File: src/rtl/ram_ctrl_pkg.sv
// Shared definitions for the RAM write-port arbiter: state encoding, burst-length
// default and counter sizing.
package ram_ctrl_pkg;

  localparam int unsigned MAXB_DEFAULT = 16;

  // Encoding is chosen so each state's value is the one-hot grant it drives.
  typedef enum logic [1:0] {
    IDLE = 2'b00,
    GNT0 = 2'b01,
    GNT1 = 2'b10
  } arb_state_t;

  function automatic int unsigned cnt_width(input int unsigned maxb);
    return (maxb <= 2) ? 1 : $clog2(maxb);
  endfunction

endpackage

File: src/rtl/rr_arb2.sv
// Two-way round-robin picker: with both requesters valid, the one that did not
// own the port last (rr_ptr) wins; otherwise the single valid requester wins.
module rr_arb2 (
  input  logic [1:0] valid,
  input  logic       rr_ptr,
  output logic       pick
);

  always_comb begin
    pick = valid[1];
    if (valid == 2'b11) pick = ~rr_ptr;
  end

endmodule

File: src/rtl/ram_wr_arb.sv
// Arbitrates two bursting write requesters onto a single registered RAM write port,
// with round-robin tie-break and a forced release after MAXB beats.
module ram_wr_arb
  import ram_ctrl_pkg::*;
#(
  parameter int unsigned DWI  = 8,
  parameter int unsigned AWI  = 7,
  parameter int unsigned MAXB = MAXB_DEFAULT
) (
  input  logic           clk,
  input  logic           rst,
  input  logic           s0_valid,
  output logic           s0_ready,
  input  logic [AWI-1:0] s0_addr,
  input  logic [DWI-1:0] s0_data,
  input  logic           s0_last,
  input  logic           s1_valid,
  output logic           s1_ready,
  input  logic [AWI-1:0] s1_addr,
  input  logic [DWI-1:0] s1_data,
  input  logic           s1_last,
  output logic           wr_en,
  output logic [AWI-1:0] wr_addr,
  output logic [DWI-1:0] wr_data,
  output logic [1:0]     grant
);

  localparam int unsigned    CW       = cnt_width(MAXB);
  localparam logic [CW-1:0]  CNT_LAST = CW'(MAXB - 1);

  arb_state_t     state, state_nx;
  logic           rr_ptr, rr_ptr_nx;
  logic [CW-1:0]  beat_cnt, beat_cnt_nx;
  logic           pick;
  logic           beat, cur_last, other_valid, rel;
  logic [AWI-1:0] cur_addr;
  logic [DWI-1:0] cur_data;

  assign grant    = {state == GNT1, state == GNT0};
  assign s0_ready = grant[0];
  assign s1_ready = grant[1];

  rr_arb2 u_pick (
    .valid  ({s1_valid, s0_valid}),
    .rr_ptr (rr_ptr),
    .pick   (pick)
  );

  always_comb begin
    beat        = 1'b0;
    cur_last    = 1'b0;
    other_valid = 1'b0;
    cur_addr    = s0_addr;
    cur_data    = s0_data;
    case (state)
      GNT0: begin
        beat        = s0_valid;
        cur_last    = s0_last;
        other_valid = s1_valid;
      end
      GNT1: begin
        beat        = s1_valid;
        cur_last    = s1_last;
        other_valid = s0_valid;
        cur_addr    = s1_addr;
        cur_data    = s1_data;
      end
      default: ;
    endcase
    // last and the count limit fold into one release, so a coinciding pair releases once.
    rel = beat && (cur_last || (beat_cnt == CNT_LAST));
  end

  always_comb begin
    state_nx    = state;
    rr_ptr_nx   = rr_ptr;
    beat_cnt_nx = beat_cnt;
    case (state)
      IDLE: begin
        if (s0_valid || s1_valid) begin
          state_nx    = pick ? GNT1 : GNT0;
          rr_ptr_nx   = pick;
          beat_cnt_nx = '0;
        end
      end
      GNT0, GNT1: begin
        if (rel) begin
          if (other_valid) begin
            state_nx    = (state == GNT0) ? GNT1 : GNT0;
            rr_ptr_nx   = (state == GNT0);
            beat_cnt_nx = '0;
          end else begin
            state_nx = IDLE;
          end
        end else if (beat) begin
          beat_cnt_nx = beat_cnt + CW'(1);
        end
      end
      default: state_nx = IDLE;
    endcase
  end

  always_ff @(posedge clk) begin
    if (rst) begin
      state    <= IDLE;
      rr_ptr   <= 1'b1;
      beat_cnt <= '0;
      wr_en    <= 1'b0;
      wr_addr  <= '0;
      wr_data  <= '0;
    end else begin
      state    <= state_nx;
      rr_ptr   <= rr_ptr_nx;
      beat_cnt <= beat_cnt_nx;
      wr_en    <= beat;
      if (beat) begin
        wr_addr <= cur_addr;
        wr_data <= cur_data;
      end
    end
  end

endmodule

File: config.mk
export PLATFORM = ihp-sg13g2
export DESIGN_NAME = ram_wr_arb
export DESIGN_NICKNAME = d
export VERILOG_FILES = /design/src/rtl/ram_ctrl_pkg.sv /design/src/rtl/rr_arb2.sv /design/src/rtl/ram_wr_arb.sv
export SDC_FILE = /design/constraint.sdc
export NUM_CORES = 1
export LEC_CHECK = 0
export ABC_AREA = 1
export BUFFER_PORTS_ARGS = -buffer_cell sg13g2_buf_2
export CAP_MARGIN = 20
export CELL_PAD_IN_SITES_DETAIL_PLACEMENT = 0
export CELL_PAD_IN_SITES_GLOBAL_PLACEMENT = 1
export CORE_MARGIN = 35
export CORE_UTILIZATION = 37
export DETAILED_ROUTE_END_ITERATION = 6
export PLACE_DENSITY_LB_ADDON = 0.05
export SETUP_SLACK_MARGIN = 0.02
export SLEW_MARGIN = 10
export SYNTH_ARGS = -nofsm -noshare
export SYNTH_HDL_FRONTEND = slang
export SYNTH_SLANG_ARGS = --single-unit
File: constraint.sdc
create_clock -name clk -period 1.2 [get_ports clk]
set_input_delay 0.06 -clock clk [delete_from_list [all_inputs] [get_ports clk]]
set_output_delay 0.06 -clock clk [all_outputs]
set_load 0.005 [all_outputs]
==> qor.txt, run 1 <==
outcome - finished clean
CP Launch Type - flip-flop
Cell variety after synth - 17
cells on worst reg2reg path - 7
Least-Margin Pin Slew - 0.198 ns
post-synthesis compound-gate area fraction - 22.3%
top cells by area, synth - dfrbpq_1, a21oi_1, o21ai_1
Post-Route WL - 6010 um
core area - 5950 um2
syn avg cell area - 14.2 um2
DRC Markers - 0
total routing usage reported by global routing - 3.67%
Die ar. - 22,100 um2
Post-Syn Area - 2300 um2
critical path class - reg -> reg
power density cells - 892 nW/um2
dpl ws - 0.0541 ns
CP cell instances - inv_4 > nand2_2 > o21ai_1 > buf_2 > buf_4 > o21ai_1 > a21oi_1
HPWL Detailed - 5210 um
root buf cell - buf_4
RR Startpoint - state[0]
DR WL/cell - 23.9 um
Initial DRC Count - 78
worst min-delay path category - in -> reg
RR Endpoint - wr_addr[1]
register area share after synthesis - 49.1%
Skew-Pair Late Insertion Delay - 0.19 ns
Post-Layout Cell Count - 252
slew margin rel. - 92.1%
WL Metal3 - 2630 um
RSZ-0062 raised after global routing - false
CP endpoint - wr_addr[1]
cts-stage hold buffer count - 0
Clock Path Buffers - 2
CP required - 1.27 ns
most frequent cell on the critical path - o21ai_1
Rows - 20
setup ws final - 0.107 ns
Die Wd - 149 um
grt total ovfl - 0
Post-synth top cells - a21oi_1, dfrbpq_1, o21ai_1, nor2b_1, nand2_1
post-synthesis simple-gate area fraction - 22.0%
Critical Path Source - state[0]
Final setup viols - 0
Synth Register Bits - 23
Final Wtd Congestion - 0.570
crit end category - flip-flop
vias in the first global route - 1,294
P&R area growth vs syn - 35.3%
setup_tns - 0 ns
worst hold margin - 0.0245 ns
yosys warns - 1
top-count cell post-synth - a21oi_1
GRT Metal4 Usage - 0%
clock sink count - 23
port bufs - 55
GR Util Metal2 - 9.01%
largest family of logic cells by synthesized area - compound AO/OA/AOI/OAI gates
internal reg-to-reg setup slack - 0.11 ns
clock-pin transition on the worst setup and hold timing paths - 0.04 ns
dpl cells - 242
Ports - 56
Ant. Diodes - 0
Tmin final - 1.09 ns
leak pwr - 0.190 uW
max-fanout violation count - 0
XOR/XNOR Fraction of Synth Area - 0%
CP Max Fanout - 8
total power - 2770 uW
synthesized instance count - 162
Antenna Nets Post-Route - 0
CTS H-Tree Depth - 2
Initial Util - 38.6%
Hold Vio Cnt, Final - 0
clk_skew - 0.00326 ns
via count - 1,271
peak supply drop - 4.35 mV
crit-path max cell delay - 0.21 ns
critical path arrival - 1.16 ns
post-synth top area cell - dfrbpq_1
CTS tree - done
Well-Tap Cells - 0
DRT Metal2 WL - 3320 um
share of cells above drive strength 1 - 27.8%
global-route wire length before repair - 8790 um
crit path max-delay cell type - dfrbpq_2
gr busiest metal - Metal2
Peak Freq - 915 MHz
ys flop type - dfrbpq_1
first-pass iteration count of the detailed router - 4
max_cap viols - 0
initial antenna violation count - 0
TritonCTS Buffers - 5
pin count of the biggest net entering global routing - 9
mux cell area share after synthesis - 0%
Via density - 5.04
Metal3 usage - 6.00%
Final period util - 91.1%
Synth top area share - 49.1%
Detail Route Metal4 WL - 58 um
Pins Over Slew Limit - 0
die height - 149 um
fin nets - 289
==> where the power goes <==
part	internal, uW	total (uW)	switching [uW]
Combinational	435	997	561
Sequential	1360	1460	93.9
Clock	156	318	162
Total	1960	2770	817
==> what timing repair did <==
action	in CTS	in global routing
setup buffers	0	4
endpoints found under the hold margin	0	0
gates resized for setup	0	5
setup endpoints to repair	0	12
==> area by class of cell <==
| type | count | area, um2 |
|---|---|---|
| Tie cell | 23 | 167 |
| Fill cell | 358 | 2840 |
| Timing Repair Buffer | 72 | 635 |
| Sequential cell | 23 | 1130 |
| Clock inverter | 1 | 5.44 |
| Inverter | 12 | 72.6 |
| Multi-Input combinational cell | 116 | 1030 |
| Clock buffer | 5 | 72.6 |
==> worst min-delay path by stage <==
stage               start       end  depth (start not counted)
floorplan             rst  state[0]                          1
global placement      rst  state[1]                          2
detailed placement    rst  state[0]                          2
CTS                   rst  state[0]                          2
global route          rst  state[0]                          2
finish                rst  state[0]                          2
==> critical path: cells and delay by family (launching register included) <==
| family | cells | cell delay, ns |
|---|---|---|
| simple gates | 1 | 0.08 |
| flops | 1 | 0.21 |
| compound gates | 3 | 0.34 |
| buf+inv | 3 | 0.33 |
==> registers in the layout, indices dropped and copies added (netlist names) <==
register and flops:
state 2, wr_en 1, wr_data 8, rr_ptr 1, beat_cnt 4, wr_addr 7
==> cell families after synthesis <==
family / after synthesis
other: 1
flip-flops: 23
buffers and inverters: 22
AO/OA/AOI/OAI: 56
AND/OR/NAND/NOR: 60
==> layer usage <==
metal	vias to the layer above	share of wire, %
Metal4	0	0.96
Metal3	14	44
Metal2	535	55
Metal5	-	0
Metal1	722	-
==> layout by cell type (no fill, tap or decap), types with 2 or more instances in the layout <==
master,instances
a21oi_1,35
nand2b_1,2
buf_2,58
nor2b_1,18
dfrbpq_2,2
buf_4,6
nand3_1,11
o21ai_1,19
buf_1,13
nor2_1,9
nor3_1,3
nand2_1,14
inv_1,11
tiehi,23
dfrbpq_1,21
a22oi_1,2
==> metrics by stage <==
| step | util, % | instance area, um2 |
|---|---|---|
| finish | 52.2 | 3110 |
| global route | 52.2 | 3110 |
| CTS | 51.4 | 3060 |
| detailed placement | 50.1 | 2980 |
| global placement | 50.1 | 2980 |
| floorplan | - | 2460 |
Power figures use the tool's default switching activity.
==> inputs of run 2 (changes only) <==
==> constraint.sdc (replaced) <==
create_clock -name clk -period 1.2 [get_ports clk]
set_input_delay 0.12 -clock clk [delete_from_list [all_inputs] [get_ports clk]]
set_output_delay 0.12 -clock clk [all_outputs]
set_load 0.005 [all_outputs]
==> qor.txt, run 2 (synthesis gave the netlist of run 1 again) <==
initial antenna violation count - 0 (unchanged)
share of cells above drive strength 1 - 29.2% (+1.4 points)
Well-Tap Cells - 0 (unchanged)
hold depth - 2 (unchanged)
slew margin rel. - 93.2% (+1.1 points)
first-pass iteration count of the detailed router - 4 (unchanged)
sw power - 819 uW (+0.27%)
clock-pin transition on the worst setup and hold timing paths - 0.05 ns (about the same)
area of the multi-input gates - 1030 um2 (unchanged)
worst hold endpoint - state[1]
HPWL Detailed - 5240 um (+0.47%)
peak supply drop - 10.9 mV (+150%)
Antenna Nets Post-Route - 0 (unchanged)
Largest Register - wr_data
Die Wd - 149 um (unchanged)
total routing usage reported by global routing - 3.67% (-0.0090 points)
CP Launch Type - flip-flop
setup ws final - 0.117 ns (+0.00983 ns)
Pins Over Slew Limit - 0 (unchanged)
pin count of the biggest net entering global routing - 9 (unchanged)
Final period util - 90.3% (-0.82 points)
biggest regs - wr_data x8, wr_addr x7, beat_cnt x4
crit path max-delay cell type - dfrbpq_2
leak pwr - 0.186 uW (-2.4%)
RR Endpoint - wr_addr[1]
most common cell after layout, fill and taps aside - buf_2
Skew-Pair Late Insertion Delay - 0.19 ns (about the same)
max_cap viols - 0 (unchanged)
DRC Markers - 0 (unchanged)
Flop pwr share - 52.5% (about the same)
Post-Route WL - 6080 um (+1.1%)
Final setup viols - 0 (unchanged)
core area - 5950 um2 (unchanged)
P&R area growth vs syn - 35.2%
RSZ-0062 raised after global routing - false
Initial Util - 38.6% (unchanged)
die height - 149 um (unchanged)
CP bufs+invs - 4 (+1)
worst min-delay path category - in -> reg
Via density - 5.06 (+0.32%)
CP cell instances - inv_4 > nand2_2 > o21ai_1 > buf_2 > buf_2 > buf_1 > o21ai_1 > a21oi_1
Hold Vio Cnt, Final - 0 (unchanged)
internal reg-to-reg setup slack - 0.12 ns (about the same)
DR WL/cell - 24.3 um (+1.9%)
critical path class - reg -> reg
WL Metal3 - 2580 um (-1.9%)
Comb power frac - 36.3% (+0.4 points)
port bufs - 55 (unchanged)
Layout Utilization - 52.2% (-0.061 points)
clock sink count - 23 (unchanged)
clk_skew - 0.00577 ns (+0.00251 ns)
TritonCTS Buffers - 5 (unchanged)
Ant. Diodes - 0 (unchanged)
cells on worst reg2reg path - 8 (+1)
Sw Ratio - 29.4% (about the same)
total power - 2780 uW (+0.32%)
Rows - 20 (unchanged)
DRT Metal2 WL - 3340 um (+0.63%)
Register Area - 1130 um2 (unchanged)
Final Wtd Congestion - 0.565 (-0.90%)
Hold Crit Start - rst
dpl ws - 0.000198 ns (-0.0539 ns)
commonest cells after routing, fill and taps aside - buf_2, a21oi_1, tiehi
outcome - finished clean
root buf cell - buf_4
Die ar. - 22,100 um2 (unchanged)
max-fanout violation count - 0 (unchanged)
fin nets - 287 (-0.69%)
CTS H-Tree Depth - 2 (unchanged)
worst hold margin - 0.0880 ns (+0.0635 ns)
Peak Freq - 923 MHz (+0.91%)
Initial DRC Count - 71 (-9.0%)
crit end category - flip-flop
FILL cells - 382 (+6.7%)
clock share of power - 11.3% (-0.2 points)
global-route wire length before repair - 8730 um (-0.66%)
crit-path max cell delay - 0.21 ns (about the same)
Tmin final - 1.08 ns (-0.00983 ns)
grt total ovfl - 0 (unchanged)
critical path arrival - 1.15 ns (about the same)
via count - 1,265 (-0.47%)
family with the most delay on the worst path - buffers and inverters
CP Max Fanout - 8 (unchanged)
vias in the first global route - 1,252 (-3.2%)
CTS tree - done
Detail Route Metal4 WL - 154 um (+170%)
CP required - 1.26 ns (about the same)
RR Startpoint - state[0]
Ports - 56 (unchanged)
max FFs per register - 8 (unchanged)
power density cells - 896 nW/um2 (+0.44%)
Clock Path Buffers - 2 (unchanged)
setup_tns - 0 ns (unchanged)
Internal - 1960 uW (+0.35%)
Least-Margin Pin Slew - 0.170 ns (-0.0272 ns)
run 2: cell types whose count changed in the layout (fill, tap and decap cells not counted), sizes merged:
cell,before,now
buf,77,75
run 2: how the worst max path moves through the flow:
stage,startpoint,slack (ns),cells after the start,to
finish,state[0],0.12,8,wr_addr[1]
CTS,state[0],0.04,8,wr_addr[1]
global route,state[1],0.03,8,wr_addr[1]
detailed placement,state[0],0.0002,7,wr_addr[1]
floorplan,state[0],0.22,9,rr_ptr
global placement,state[0],0.09,7,wr_addr[6]
run 2: cell type report:
cell class / count / share of cell area, %
Multi-Input combinational cell: 116 / 33.0
Timing Repair Buffer: 70 / 20.3
Clock inverter: 1 / 0.175
Tie cell: 23 / 5.38
Clock buffer: 5 / 2.34
Sequential cell: 23 / 36.4
Inverter: 12 / 2.34
run 2: power groups by stage:
stage	sequential, uW	combinational, uW	clock, uW
finish	1460	1010	313
global route	1480	1140	346
detailed placement	1470	975	0
global placement	1460	967	0
floorplan	1450	581	0
CTS	1460	990	326
run 2: routing by layer:
layer | part of all wire [%] | track usage [%] | up-vias
Metal5 | 0 | 0 | -
Metal4 | 2.5 | 0 | 0
Metal3 | 42 | 5.73 | 29
Metal2 | 55 | 9.32 | 516
Metal1 | - | - | 720
run 2: metrics by stage:
step	cell area, um2	cells
2_1_floorplan	2460	184
3_3_place_gp	2980	241
3_5_place_dp	2980	241
4_1_cts	3060	248
5_1_grt	3100	250
6_report	3100	250
run 2: repair_timing:
action / CTS / global route
pin swaps: 1 / 0
hold endpoints to repair: 0 / 0
hold buffers: 0 / 0
endpoints found under the setup margin: 9 / 13
resized for setup: 0 / 8
setup buffers: 1 / 2
==> inputs of run 3 (changes only) <==
--- a/config.mk
+++ b/config.mk
@@ -8,10 +8,8 @@
 export ABC_AREA = 1
 export BUFFER_PORTS_ARGS = -buffer_cell sg13g2_buf_2
 export CAP_MARGIN = 20
-export CELL_PAD_IN_SITES_DETAIL_PLACEMENT = 0
-export CELL_PAD_IN_SITES_GLOBAL_PLACEMENT = 1
 export CORE_MARGIN = 35
-export CORE_UTILIZATION = 37
+export CORE_UTILIZATION = 49
 export DETAILED_ROUTE_END_ITERATION = 6
 export PLACE_DENSITY_LB_ADDON = 0.05
 export SETUP_SLACK_MARGIN = 0.02
==> qor.txt, run 3 (synthesis gave the netlist of run 1 again) <==
Internal - 1890 uW (-3.8%)
Die ar. - 19,200 um2 (-13%)
Post-Route WL - 6260 um (+3.0%)
grt total ovfl - 0 (unchanged)
via count - 1,322 (+4.5%)
global-route wire length before repair - 9050 um (+3.6%)
sw power - 842 uW (+2.8%)
Via density - 5.25 (+3.7%)
fin nets - 289 (+0.70%)
outcome - finished clean
vias in the first global route - 1,288 (+2.9%)
P&R area growth vs syn - 34.4%
DRC Markers - 0 (unchanged)
CP Launch Type - flip-flop
worst min-delay path category - in -> reg
area post-placement - 2990 um2 (+0.55%)
Flop pwr share - 53.1% (+0.6 points)
Rows - 17 (-15%)
first-pass iteration count of the detailed router - 4 (unchanged)
Skew-Pair Late Insertion Delay - 0.20 ns (about the same)
peak supply drop - 19.6 mV (+80%)
RSZ-0062 raised after global routing - false
biggest regs - wr_data x8, wr_addr x7, beat_cnt x4
Final period util - 91.9% (+1.7 points)
Die Wd - 138 um (-6.9%)
HPWL Detailed - 5370 um (+2.5%)
Sw Ratio - 30.8% (+1.4 points)
Finished Cell Area - 3090 um2 (-0.58%)
total power - 2730 uW (-1.8%)
Tmin final - 1.10 ns (+0.0199 ns)
Final setup viols - 0 (unchanged)
Hold Vio Cnt, Final - 0 (unchanged)
clk_skew - 0.00350 ns (-0.00227 ns)
Ports - 56 (unchanged)
crit end category - flip-flop
Largest Register - wr_data
power density cells - 885 nW/um2 (-1.3%)
total routing usage reported by global routing - 4.33% (+0.67 points)
slew margin rel. - 92.6% (-0.62 points)
Antenna Nets Post-Route - 0 (unchanged)
clock share of power - 9.0% (-2.3 points)
Initial DRC Count - 47 (-34%)
CP required - 1.28 ns (+0.02 ns)
max-fanout violation count - 0 (unchanged)
Ant. Diodes - 0 (unchanged)
core area - 4380 um2 (-26%)
Pins Over Slew Limit - 0 (unchanged)
pin count of the biggest net entering global routing - 9 (unchanged)
CP Max Fanout - 4 (-4)
die height - 138 um (-6.9%)
Initial Util - 52.4% (+14 points)
critical path arrival - 1.19 ns (+0.04 ns)
critical path class - reg -> reg
DR WL/cell - 24.8 um (+2.2%)
share of cells above drive strength 1 - 29.0% (-0.23 points)
setup_tns - 0 ns (unchanged)
most common cell after layout, fill and taps aside - buf_2
Peak Freq - 907 MHz (-1.8%)
Final Wtd Congestion - 0.587 (+4.0%)
CTS H-Tree Depth - 2 (unchanged)
Least-Margin Pin Slew - 0.186 ns (+0.0156 ns)
initial antenna violation count - 0 (unchanged)
Clock Path Buffers - 2 (unchanged)
port bufs - 55 (unchanged)
max_cap viols - 0 (unchanged)
clock sink count - 23 (unchanged)
Comb power frac - 37.9% (+1.6 points)
max FFs per register - 8 (unchanged)
commonest cells after routing, fill and taps aside - buf_2, a21oi_1, tiehi
CTS tree - done
Well-Tap Cells - 0 (unchanged)
clock-pin transition on the worst setup and hold timing paths - 0.07 ns (+0.02 ns)
leak pwr - 0.0980 uW (-47%)
TritonCTS Buffers - 5 (unchanged)
root buf cell - buf_2
run 3: cell count changes in the layout (fill, tap and decap cells not counted):
cell	before	now
buf_1	8	10
buf_2	60	66
buf_4	7	1
run 3: through the flow:
step	hold slack, ns	utilization, %	worst slack (ns)	instances
after global placement	0.283	68.3	0.102	244
after detailed placement	0.284	68.3	0.0300	244
after CTS	0.0598	69.6	0.0326	250
after global routing	0.0467	70.5	0.0180	252
final	0.0668	70.5	0.0969	252
after floorplan	0.173	-	0.219	184
run 3: final timing paths:
kind	slack, ns	end	cells past startpoint	from
max	0.1	beat_cnt[2]	8	beat_cnt[0]
min	0.07	wr_en	2	rst
max reg2reg	0.1	beat_cnt[2]	8	beat_cnt[0]
min reg2reg	0.32	rr_ptr	2	rr_ptr
run 3: power by group through the flow:
| stage | combinational, uW | clock, uW | sequential (uW) |
|---|---|---|---|
| floorplan | 581 | 0 | 1450 |
| global placement | 946 | 0 | 1460 |
| detailed placement | 989 | 0 | 1470 |
| CTS | 1000 | 257 | 1440 |
| global route | 1150 | 281 | 1470 |
| finish | 1040 | 246 | 1450 |
run 3: layout make-up:
class	instances	area [um2]
Clock inverter	1	5.44
Tie cell	23	167
Fill cell	216	1290
Timing Repair Buffer	72	640
Clock buffer	5	45.4
Multi-Input combinational cell	116	1030
Sequential cell	23	1130
Inverter	12	72.6
run 3: worst max-delay path, stage by stage, from the launching register on:
cell and delay (ns):
dfrbpq_1 0.21, nand2_1 0.12, nor3_1 0.18, nor2_1 0.12, nor3_2 0.11, nor2b_1 0.08
nand2_1 0.06, nand2_1 0.05, nor2_1 0.05
run 3: metal layers:
metal / up-vias / track usage [%] / routed length, um
Metal1: 718 / - / -
Metal2: 561 / 11.0 / 3510
Metal3: 43 / 6.66 / 2570
Metal4: 0 / 0.0914 / 183
Metal5: - / 0 / 0
run 3: timing repair:
action / 4_1_cts / 5_1_grt
resized for setup: 2 / 9
setup endpoints to repair: 3 / 19
hold buffers: 0 / 0
setup buffers: 0 / 2
pin swaps: 0 / 1
